$ cat src/rtl/mkio_pkg.sv
// Shared types and constants for the MKIO dual-redundant line front-end.
`timescale 1ns/1ps
package mkio_pkg;

    localparam int DEFAULT_FILT_LEN = 3;
    localparam int DEFAULT_IDLE_CYC = 96;
    localparam int DEFAULT_HOLD_CYC = 8;

    typedef logic [2:0] state_t;
    localparam state_t ST_IDLE    = 3'd0;
    localparam state_t ST_RX_A    = 3'd1;
    localparam state_t ST_RX_B    = 3'd2;
    localparam state_t ST_TX      = 3'd3;
    localparam state_t ST_TX_HOLD = 3'd4;

    typedef enum logic {
        CH_A = 1'b0,
        CH_B = 1'b1
    } ch_t;

    localparam logic [1:0] ACT_NONE = 2'b00;
    localparam logic [1:0] ACT_A    = 2'b01;
    localparam logic [1:0] ACT_B    = 2'b10;

    typedef struct packed {
        logic l1;
        logic l0;
    } line_pair_t;

    // Counter width able to hold n-1, never narrower than one bit.
    function automatic int cnt_width(input int n);
        return (n > 2) ? $clog2(n) : 1;
    endfunction

endpackage

$ cat src/rtl/mkio_glitch_filter.sv
// One receive line: two-flop synchroniser followed by a run-length stability filter.
`timescale 1ns/1ps
module mkio_glitch_filter
    import mkio_pkg::*;
#(
    parameter int FILT_LEN = DEFAULT_FILT_LEN
) (
    input  logic clk32,
    input  logic reset,
    input  logic line,
    output logic filt
);

    localparam int CW = cnt_width(FILT_LEN);
    localparam logic [CW-1:0] RUN_MAX = CW'(FILT_LEN - 1);

    logic          sync1;
    logic          sync2;
    logic [CW-1:0] run_cnt;

    always_ff @(posedge clk32 or posedge reset) begin
        if (reset) begin
            sync1 <= 1'b0;
            sync2 <= 1'b0;
        end else begin
            sync1 <= line;
            sync2 <= sync1;
        end
    end

    // run_cnt counts consecutive samples disagreeing with filt; the FILT_LEN-th flips it.
    always_ff @(posedge clk32 or posedge reset) begin
        if (reset) begin
            filt    <= 1'b0;
            run_cnt <= '0;
        end else if (sync2 == filt) begin
            run_cnt <= '0;
        end else if (run_cnt == RUN_MAX) begin
            filt    <= sync2;
            run_cnt <= '0;
        end else begin
            run_cnt <= run_cnt + 1'b1;
        end
    end

endmodule

$ cat src/rtl/mkio_bus_select.sv
// A/B channel lock, transmit steering and receiver blanking for the MKIO line front-end.
`timescale 1ns/1ps
module mkio_bus_select
    import mkio_pkg::*;
#(
    parameter int FILT_LEN = DEFAULT_FILT_LEN,
    parameter int IDLE_CYC = DEFAULT_IDLE_CYC,
    parameter int HOLD_CYC = DEFAULT_HOLD_CYC
) (
    input  logic       clk32,
    input  logic       reset,
    input  logic       DI1A,
    input  logic       DI0A,
    input  logic       DI1B,
    input  logic       DI0B,
    input  logic       tx_busy,
    input  logic       DO1_tx,
    input  logic       DO0_tx,
    output logic       DI1,
    output logic       DI0,
    output logic       DO1A,
    output logic       DO0A,
    output logic       DO1B,
    output logic       DO0B,
    output logic       TX_INHIBIT_A,
    output logic       TX_INHIBIT_B,
    output logic       RX_STROB_A,
    output logic       RX_STROB_B,
    output logic [1:0] active_ch,
    output logic       collision
);

    localparam int IW = cnt_width(IDLE_CYC);
    localparam int HW = cnt_width(HOLD_CYC);
    localparam logic [IW-1:0] IDLE_MAX = IW'(IDLE_CYC - 1);
    localparam logic [HW-1:0] HOLD_MAX = HW'(HOLD_CYC - 1);

    line_pair_t    filt_a;
    line_pair_t    filt_b;
    logic          act_a;
    logic          act_b;
    logic          act_a_prev;
    logic          act_b_prev;
    logic          act_locked;

    state_t        state;
    state_t        next_state;
    ch_t           last_ch;
    logic          coll_armed;
    logic          coll_set;
    logic [IW-1:0] idle_cnt;
    logic [HW-1:0] hold_cnt;

    line_pair_t    tx_line;
    line_pair_t    di_d;
    line_pair_t    do_a_d;
    line_pair_t    do_b_d;
    logic [1:0]    active_d;
    logic          inh_a_d;
    logic          inh_b_d;
    logic          strob_a_d;
    logic          strob_b_d;

    mkio_glitch_filter #(.FILT_LEN(FILT_LEN)) u_filt_1a (
        .clk32 (clk32),
        .reset (reset),
        .line  (DI1A),
        .filt  (filt_a.l1)
    );

    mkio_glitch_filter #(.FILT_LEN(FILT_LEN)) u_filt_0a (
        .clk32 (clk32),
        .reset (reset),
        .line  (DI0A),
        .filt  (filt_a.l0)
    );

    mkio_glitch_filter #(.FILT_LEN(FILT_LEN)) u_filt_1b (
        .clk32 (clk32),
        .reset (reset),
        .line  (DI1B),
        .filt  (filt_b.l1)
    );

    mkio_glitch_filter #(.FILT_LEN(FILT_LEN)) u_filt_0b (
        .clk32 (clk32),
        .reset (reset),
        .line  (DI0B),
        .filt  (filt_b.l0)
    );

    // Both lines high at once is a line fault but still counts as a busy bus.
    assign act_a      = filt_a.l1 | filt_a.l0;
    assign act_b      = filt_b.l1 | filt_b.l0;
    assign act_locked = (state == ST_RX_B) ? act_b : act_a;
    assign tx_line    = {DO1_tx, DO0_tx};

    always_comb begin
        next_state = state;
        coll_set   = 1'b0;
        case (state)
            ST_IDLE: begin
                if (tx_busy) begin
                    next_state = ST_TX;
                end else if (act_a) begin
                    next_state = ST_RX_A;
                    coll_set   = act_b;
                end else if (act_b) begin
                    next_state = ST_RX_B;
                end
            end
            ST_RX_A: begin
                if (tx_busy) begin
                    next_state = ST_TX;
                end else if (idle_cnt == IDLE_MAX) begin
                    next_state = ST_IDLE;
                end
                coll_set = coll_armed & act_b & ~act_b_prev;
            end
            ST_RX_B: begin
                if (tx_busy) begin
                    next_state = ST_TX;
                end else if (idle_cnt == IDLE_MAX) begin
                    next_state = ST_IDLE;
                end
                coll_set = coll_armed & act_a & ~act_a_prev;
            end
            ST_TX: begin
                if (!tx_busy) begin
                    next_state = ST_TX_HOLD;
                end
            end
            ST_TX_HOLD: begin
                if (tx_busy) begin
                    next_state = ST_TX;
                end else if (hold_cnt == HOLD_MAX) begin
                    next_state = ST_IDLE;
                end
            end
            default: begin
                next_state = ST_IDLE;
            end
        endcase
    end

    always_ff @(posedge clk32 or posedge reset) begin
        if (reset) begin
            state      <= ST_IDLE;
            last_ch    <= CH_A;
            coll_armed <= 1'b1;
            act_a_prev <= 1'b0;
            act_b_prev <= 1'b0;
        end else begin
            state      <= next_state;
            act_a_prev <= act_a;
            act_b_prev <= act_b;
            if (next_state == ST_RX_A) begin
                last_ch <= CH_A;
            end else if (next_state == ST_RX_B) begin
                last_ch <= CH_B;
            end
            // One collision report per lock; re-armed only once the bus is idle again.
            if (coll_set) begin
                coll_armed <= 1'b0;
            end else if (state == ST_IDLE) begin
                coll_armed <= 1'b1;
            end
        end
    end

    // idle_cnt saturates at its terminal value so a stalled exit can never wrap it.
    always_ff @(posedge clk32 or posedge reset) begin
        if (reset) begin
            idle_cnt <= '0;
            hold_cnt <= '0;
        end else begin
            if ((state == ST_RX_A || state == ST_RX_B) && next_state == state) begin
                if (act_locked) begin
                    idle_cnt <= '0;
                end else if (idle_cnt != IDLE_MAX) begin
                    idle_cnt <= idle_cnt + 1'b1;
                end
            end else begin
                idle_cnt <= '0;
            end
            if (state == ST_TX_HOLD && next_state == ST_TX_HOLD) begin
                hold_cnt <= hold_cnt + 1'b1;
            end else begin
                hold_cnt <= '0;
            end
        end
    end

    // Outputs are decoded from next_state so each register lands together with its state.
    always_comb begin
        di_d      = '0;
        do_a_d    = '0;
        do_b_d    = '0;
        active_d  = ACT_NONE;
        inh_a_d   = 1'b1;
        inh_b_d   = 1'b1;
        strob_a_d = 1'b1;
        strob_b_d = 1'b1;
        case (next_state)
            ST_RX_A: begin
                di_d     = filt_a;
                active_d = ACT_A;
            end
            ST_RX_B: begin
                di_d     = filt_b;
                active_d = ACT_B;
            end
            ST_TX: begin
                if (last_ch == CH_A) begin
                    do_a_d    = tx_line;
                    inh_a_d   = 1'b0;
                    strob_a_d = 1'b0;
                end else begin
                    do_b_d    = tx_line;
                    inh_b_d   = 1'b0;
                    strob_b_d = 1'b0;
                end
            end
            ST_TX_HOLD: begin
                if (last_ch == CH_A) begin
                    strob_a_d = 1'b0;
                end else begin
                    strob_b_d = 1'b0;
                end
            end
            default: begin
            end
        endcase
    end

    always_ff @(posedge clk32 or posedge reset) begin
        if (reset) begin
            DI1          <= 1'b0;
            DI0          <= 1'b0;
            DO1A         <= 1'b0;
            DO0A         <= 1'b0;
            DO1B         <= 1'b0;
            DO0B         <= 1'b0;
            TX_INHIBIT_A <= 1'b1;
            TX_INHIBIT_B <= 1'b1;
            RX_STROB_A   <= 1'b1;
            RX_STROB_B   <= 1'b1;
            active_ch    <= ACT_NONE;
            collision    <= 1'b0;
        end else begin
            DI1          <= di_d.l1;
            DI0          <= di_d.l0;
            DO1A         <= do_a_d.l1;
            DO0A         <= do_a_d.l0;
            DO1B         <= do_b_d.l1;
            DO0B         <= do_b_d.l0;
            TX_INHIBIT_A <= inh_a_d;
            TX_INHIBIT_B <= inh_b_d;
            RX_STROB_A   <= strob_a_d;
            RX_STROB_B   <= strob_b_d;
            active_ch    <= active_d;
            collision    <= coll_set;
        end
    end

endmodule

$ cat config.mk
export PLATFORM = asap7
export DESIGN_NAME = mkio_bus_select
export DESIGN_NICKNAME = d
export VERILOG_FILES = /design/src/rtl/mkio_pkg.sv /design/src/rtl/mkio_glitch_filter.sv /design/src/rtl/mkio_bus_select.sv
export SDC_FILE = /design/constraint.sdc
export NUM_CORES = 1
export LEC_CHECK = 0
export ABC_AREA = 1
export BUFFER_PORTS_ARGS = -buffer_cell BUFx3_ASAP7_75t_R
export CAP_MARGIN = 20
export CORE_UTILIZATION = 55
export CORNER = BC
export CTS_CLUSTER_SIZE = 8
export DETAILED_ROUTE_END_ITERATION = 6
export PLACE_DENSITY = 0.74
export SLEW_MARGIN = 20
export SYNTH_ARGS = -nofsm -noshare
export SYNTH_HDL_FRONTEND = slang
export SYNTH_SLANG_ARGS = --single-unit
export TNS_END_PERCENT = 10
$ cat constraint.sdc
# times in ps, capacitances in fF
create_clock -name clk32 -period 280 [get_ports clk32]
set_clock_uncertainty 15 [all_clocks]
set_input_delay 14 -clock clk32 [delete_from_list [all_inputs] [get_ports clk32]]
set_output_delay 14 -clock clk32 [all_outputs]
set_load 1 [all_outputs]
==> impl_metrics.csv, run 1 <==
group,metric,value,unit
synth,synth_cell_type_count,25,
route,avgViaCountPerCell,5.41,
synth,synth_cells,223,
route,firstDrtPassIters,3,
synth,netlist_area,35.2,um^2
worst_setup_path,worst-r2r-setup-slack,25,ps
clock_tree,clock_sinks,50,
synth,synth_top_area_share,53.9,%
cells_and_area,n_antenna_cell,0,
worst_setup_path,critPathTopFamily,"simple AND/OR/NAND/NOR gates",
worst_setup_path,critPathMaxFanout,7,
worst_setup_path,crit_path_start_kind,"flip-flop",
synth,async_flop_share,100,%
clock_tree,htreeDepth,2,
worst_setup_path,cp_cell_sequence,"NAND2x2 -> NOR2x1 -> INVx2 -> AOI21x1 -> NOR2x2 -> INVx3 -> AND2x2 -> AND3x1 -> BUFx2",
sta,max_slew_margin,57.0,%
global_route,grt_pass1_vias,2115,
clock_tree,clock-root-buffer,"BUFx2",
synth,synth_ff_type,"DFFASRHQNx1",
clock_tree,path_clk_slew,33,ps
place,dp_hpwl,366,um
sta,fin_setup_tns,0,ps
route,drc,0,
synth,synth_common_cells,"DFFASRHQNx1, INVx1, AND3x1",
floorplanning,core,62.2,um^2
sta,fmax,3.92,GHz
pwr,cellLeakagePower,19.4,nW
place,placement.io_buffers,21,
sta,worst_slack,25.2,ps
cells_and_area,syn2layout_area_growth,25.0,%
floorplanning,pin_count,22,
floorplanning,die-area,99.9,um^2
global_route,grt_util_m2,14.0,%
route,vias,2127,
worst_hold_path,hp-class,"primary input to flip-flop",
worst_setup_path,cp_data_required_time,299,ps
clock_tree,clk_latency,43,ps
floorplanning,initial_core_util,56.6,%
sta,finalHoldViolCount,0,
route,drtIter0Drc,40,
sta,fin_crit,255,ps
worst_setup_path,r2r_start,"state[1]$_DFF_PP0_",
synth,ys_seq_area_share,53.9,%
synth,synth_area_leaders,"DFFASRHQNx1, INVx1, AOI21x1",
place,gp_congestion,0.551,
pwr,power,1.11,mW
global_route,top_usage_layer,"M3",
worst_setup_path,cp.arrival,273,ps
clock_tree,cts_setup_buffers,0,
synth,synth-seq-cells,50,
worst_setup_path,end_kind,"flip-flop",
worst_setup_path,cp_slowest_stage_delay,79,ps
place,place_ws,38.3,ps
place,dpl.cell_count,352,
worst_setup_path,r2r_cells,9,
worst_setup_path,path_buf_inv,3,
worst_setup_path,cp-endpoint,"DO1B$_DFF_PP0_",
sta,worst_slew_pin_slew,137,ps
clock_tree,cts.path.max_buffers,2,
sta,finalSetupViolCount,0,
route,ant_nets,0,
sta,rsz0062_at_grt,"no",
cells_and_area,final_cell_count_no_fill,393,
pwr,ir_drop,7100,uV
cells_and_area,ff_latch_area,19.0,um^2
synth,synth.largest_area_cell,"DFFASRHQNx1",
cells_and_area,multi_input_area,13.1,um^2
floorplanning,die_h,9.99,um
global_route,grtUsagem3,14.5,%
run,drv_cap,0,
cells_and_area,nets,343,
global_route,track_usage,6.82,%
sta,drv_slew,0,
clock_tree,cts_tree,"done",
worst_setup_path,crit_type,"flip-flop to flip-flop",
synth,ys.warnings.count,1,
cells_and_area,fillerInstances,308,
sta,period_share,91.0,%
synth,avgSynthCellArea,0.158,um^2
floorplanning,die_x,9.99,um
cells_and_area,final_util,70.7,%
route,wl_per_cell,1.27,um
synth,synth.most_common_cell,"DFFASRHQNx1",
outcome,status,"finished clean",
pwr,power_density,25200,mW/mm^2
global_route,grt-ovfl-total,0,
route,wirelength,499,um
worst_setup_path,startpoint,"state[1]$_DFF_PP0_",
global_route,m4_usage,2.22,%
global_route,grt_pass1_wl,877,um
worst_setup_path,cp_num_cells,9,
floorplanning,rows,29,
cells_and_area,drive_above_1_share,30.4,%
clock_tree,numCtsBuffers,5,
worst_setup_path,critPathSlowestCell,"DFFASRHQNx1",
global_route,grt_max_degree,21,
worst_setup_path,r2r_end,"DO1B$_DFF_PP0_",
==> layer usage <==
metal | vias to the layer above | wire length [um]
M7 | - | 0
M6 | 0 | 0
M5 | 0 | 16
M4 | 17 | 37
M3 | 85 | 264
M2 | 1175 | 181
M1 | 850 | -
==> kinds of logic after synthesis <==
group                  after synthesis  synth area share (%)
AO/OA/AOI/OAI                       35                  11.1
flip-flops                          50                  53.9
other                                1                 0.124
XOR/XNOR                            10                  4.56
AND/OR/NAND/NOR                     70                  21.7
buffers and inverters               57                  8.59
==> where the power goes <==
part,internal [mW],switching [mW]
combinational,0.224,0.321
sequential,0.338,0.0884
clock,0.0465,0.0893
total,0.608,0.498
==> worst reg2reg max path, stage by stage, from the launching register on <==
cell and delay [ps]:
DFFASRHQNx1 79, NAND2x2 17, NOR2x1 23, INVx2 14, AOI21x1 19, NOR2x2 15
INVx3 8, AND2x2 22, AND3x1 21, BUFx2 13
==> cell usage in the layout, fill, tap and decap left out, drive strengths merged <==
| cell type | instances |
|---|---|
| AOI21 | 14 |
| NOR2 | 14 |
| NOR3 | 11 |
| NAND3 | 3 |
| BUF | 66 |
| NAND2 | 19 |
| XOR2 | 8 |
| AND2 | 5 |
| OAI22 | 2 |
| OAI21 | 9 |
| OA21 | 4 |
| TIEHI | 50 |
| INV | 54 |
| AND3 | 18 |
| DFFASRHQN | 50 |
| XNOR2 | 2 |
| AO21 | 6 |
==> worst min-delay path by stage <==
stage | startpoint | endpoint | cells past startpoint
5_1_grt | tx_busy | state[2]$_DFF_PP0_ | 5
2_1_floorplan | DI0A | u_filt_0a.sync1$_DFF_PP0_ | 0
3_3_place_gp | DI0B | u_filt_0b.sync1$_DFF_PP0_ | 1
6_report | tx_busy | state[2]$_DFF_PP0_ | 5
4_1_cts | tx_busy | state[2]$_DFF_PP0_ | 5
3_5_place_dp | DI0B | u_filt_0b.sync1$_DFF_PP0_ | 1
==> per-stage QoR <==
stage               hold slack, ps  cell area (um^2)
floorplan                    -11.0              37.3
global placement            -0.800              40.8
detailed placement          -0.769              40.8
CTS                          0.803              43.9
global route                  1.11              43.9
finish                        1.77              43.9
==> what timing repair did <==
| item | 4_1_cts | 5_1_grt |
|---|---|---|
| endpoints found under the setup margin | 0 | 0 |
| hold buffers | 33 | 0 |
| gates resized for setup | 0 | 0 |
| hold endpoints to repair | 27 | 0 |
==> state kept, by name (all words and copies together), names as in the netlist, 2 cells and up <==
| signal | flops |
|---|---|
| u_filt_0b.run_cnt | 2 |
| idle_cnt | 7 |
| state | 3 |
| hold_cnt | 3 |
| u_filt_1a.run_cnt | 2 |
| u_filt_1b.run_cnt | 2 |
| active_ch | 2 |
| u_filt_0a.run_cnt | 2 |
==> area by class of cell <==
type | instances | share of cell area [%]
Tie cell | 50 | 4.98
Tap cell | 58 | 3.85
Multi-Input combinational cell | 115 | 29.9
Inverter | 52 | 5.64
Clock inverter | 2 | 0.431
Sequential cell | 50 | 43.1
Timing Repair Buffer | 60 | 10.8
Clock buffer | 6 | 1.23
No activity file was read; power rests on OpenSTA's default activity.
==> run 2: changes to the inputs <==
Settings changed: PLACE_DENSITY 0.74 to 0.77.
==> impl_metrics.csv, run 2 (synthesis gave the netlist of run 1 again) <==
group,metric,value,unit
outcome,status,"finished, violations left",
outcome,violations,"negative hold slack",
sta,finalHoldViolCount,1,
floorplanning,core,62.2,um^2
cells_and_area,final_cell_count_no_fill,392,
sta,finalSetupViolCount,0,
sta,fmax,3.85,GHz
worst_setup_path,r2r_end,"DO1A$_DFF_PP0_",
route,vias,2138,
worst_setup_path,cp-endpoint,"DO1A$_DFF_PP0_",
global_route,grt_pass1_vias,2142,
route,ant_nets,0,
run,drv_cap,0,
global_route,grt_util_m2,14.5,%
pwr,p_int,0.610,mW
place,postPlaceCellArea,40.6,um^2
pwr,p_sw_share,44.9,%
route,wl_m2,179,um
global_route,grt_max_degree,20,
sta,worst_slew_pin_slew,113,ps
worst_setup_path,path_buf_inv,3,
sta,drv_slew,0,
pwr,power,1.11,mW
route,dr_wl_m3,276,um
pwr,ir_drop,6730,uV
pwr,clkPwrFrac,12.0,%
cells_and_area,final_cell_mix,"DFFASRHQNx1, TIEHIx1, INVx1, BUFx2, BUFx3",
route,drc,0,
global_route,grt_pass1_wl,915,um
worst_setup_path,cp_data_required_time,298,ps
clock_tree,path_clk_slew,32,ps
cells_and_area,regMostFlops,"idle_cnt",
route,drtIter0Drc,14,
global_route,track_usage,7.10,%
clock_tree,cts_setup_buffers,0,
pwr,power_density,25200,mW/mm^2
floorplanning,initial_core_util,56.6,%
sta,rsz0062_at_grt,"no",
worst_setup_path,cp_num_cells,9,
clock_tree,numCtsBuffers,5,
worst_setup_path,critPathTopFamily,"simple AND/OR/NAND/NOR gates",
clock_tree,htreeDepth,2,
cells_and_area,drive_above_1_share,30.2,%
global_route,top_usage_layer,"M3",
clock_tree,cts-hold-fix-buffers,34,
sta,period_share,92.8,%
worst_setup_path,worst-r2r-setup-slack,20,ps
sta,fin_crit,260,ps
floorplanning,rows,29,
floorplanning,die_h,9.99,um
pwr,seqPwrFrac,38.6,%
sta,max_slew_margin,64.8,%
worst_setup_path,crit_path_start_kind,"flip-flop",
sta,hold-worst-slack,-0.0488,ps
route,avgViaCountPerCell,5.45,
cells_and_area,n_antenna_cell,0,
place,placement.io_buffers,21,
worst_setup_path,critPathMaxFanout,7,
global_route,m4_usage,2.14,%
sta,fin_setup_tns,0,ps
cells_and_area,postLayoutCellArea,43.8,um^2
clock_tree,cts_tree,"done",
route,wirelength,512,um
clock_tree,cts.path.max_buffers,2,
worst_setup_path,critPathSlowestCell,"DFFASRHQNx1",
clock_tree,clk_latency,42,ps
worst_setup_path,end_kind,"flip-flop",
cells_and_area,nets,342,
route,firstDrtPassIters,3,
worst_setup_path,startpoint,"state[1]$_DFF_PP0_",
worst_setup_path,crit_type,"flip-flop to flip-flop",
cells_and_area,largest_reg_flops,7,
global_route,grtUsagem3,15.5,%
pwr,netSwitchingPower,0.496,mW
worst_setup_path,r2r_start,"state[1]$_DFF_PP0_",
cells_and_area,syn2layout_area_growth,24.7,%
cells_and_area,final_util,70.5,%
pwr,cellLeakagePower,19.3,nW
place,place_ws,35.9,ps
worst_setup_path,cp_slowest_stage_delay,80,ps
clock_tree,clock_sinks,50,
place,dpl.cell_count,350,
route,wl_per_cell,1.31,um
clock_tree,clock-root-buffer,"BUFx2",
floorplanning,pin_count,22,
clock_tree,post_cts_resized,0,
cells_and_area,reg.largest.list,"idle_cnt: 7 flops, hold_cnt: 3 flops, state: 3 flops",
worst_setup_path,r2r_cells,9,
pwr,comb_power_share,49.4,%
global_route,grt-ovfl-total,0,
worst_setup_path,cp.arrival,278,ps
route,wl_m4,39,um
floorplanning,die_x,9.99,um
worst_setup_path,cp_cell_sequence,"NAND2x2 -> NOR2x1 -> INVx2 -> AOI21x1 -> NOR2x2 -> INVx3 -> AND2x2 -> AND3x1 -> BUFx2",
floorplanning,die-area,99.9,um^2
sta,worst_slack,20.3,ps
worst_hold_path,hp-class,"primary input to asynchronous set/reset pin",
place,dp_hpwl,387,um
place,gp_congestion,0.531,
[run 2: cell count changes in the layout (fill, tap and decap cells not counted)]
cell	delta
BUFx2	+2
BUFx3	-2
INVx4	-1
[run 2: power groups by stage]
stage | sequential [mW] | clock (mW) | combinational, mW
floorplan | 0.395 | 0 | 0.499
finish | 0.427 | 0.132 | 0.546
global route | 0.433 | 0.142 | 0.573
global placement | 0.434 | 0 | 0.525
detailed placement | 0.435 | 0 | 0.532
CTS | 0.428 | 0.135 | 0.546
[run 2: how the worst min path moves through the flow]
| stage | startpoint | endpoint | cells after the start |
|---|---|---|---|
| after floorplan | DI0A | u_filt_0a.sync1$_DFF_PP0_ | 0 |
| after global placement | DI0B | u_filt_0b.sync1$_DFF_PP0_ | 1 |
| after detailed placement | DI1B | u_filt_1b.sync1$_DFF_PP0_ | 1 |
| after CTS | reset | u_filt_0b.sync2$_DFF_PP0_ | 4 |
| after global routing | reset | u_filt_1a.sync1$_DFF_PP0_ | 4 |
| final | reset | u_filt_0b.sync2$_DFF_PP0_ | 4 |
[run 2: worst reg2reg max path, stage delays in order (launching register included)]
cell and delay, ps:
DFFASRHQNx1 80, NAND2x2 18, NOR2x1 23, INVx2 16, AOI21x1 19, NOR2x2 15, INVx3 8, AND2x2 22
AND3x1 21, BUFx2 13
[run 2: metal layers]
| metal | vias up | part of all wire [%] |
|---|---|---|
| M3 | 92 | 54 |
| M5 | 0 | 3.1 |
| M4 | 18 | 7.6 |
| M7 | - | 0 |
| M6 | 0 | 0 |
| M2 | 1180 | 35 |
| M1 | 848 | - |
[run 2: layout make-up]
cell class,count,area [um^2]
timing repair buffer,59,4.67
clock inverter,1,0.102
fill,314,18.3
multi-input combinational,115,13.1
clock buffer,7,0.612
tap,58,1.69
tie,50,2.19
inverter,52,2.48
sequential,50,19.0
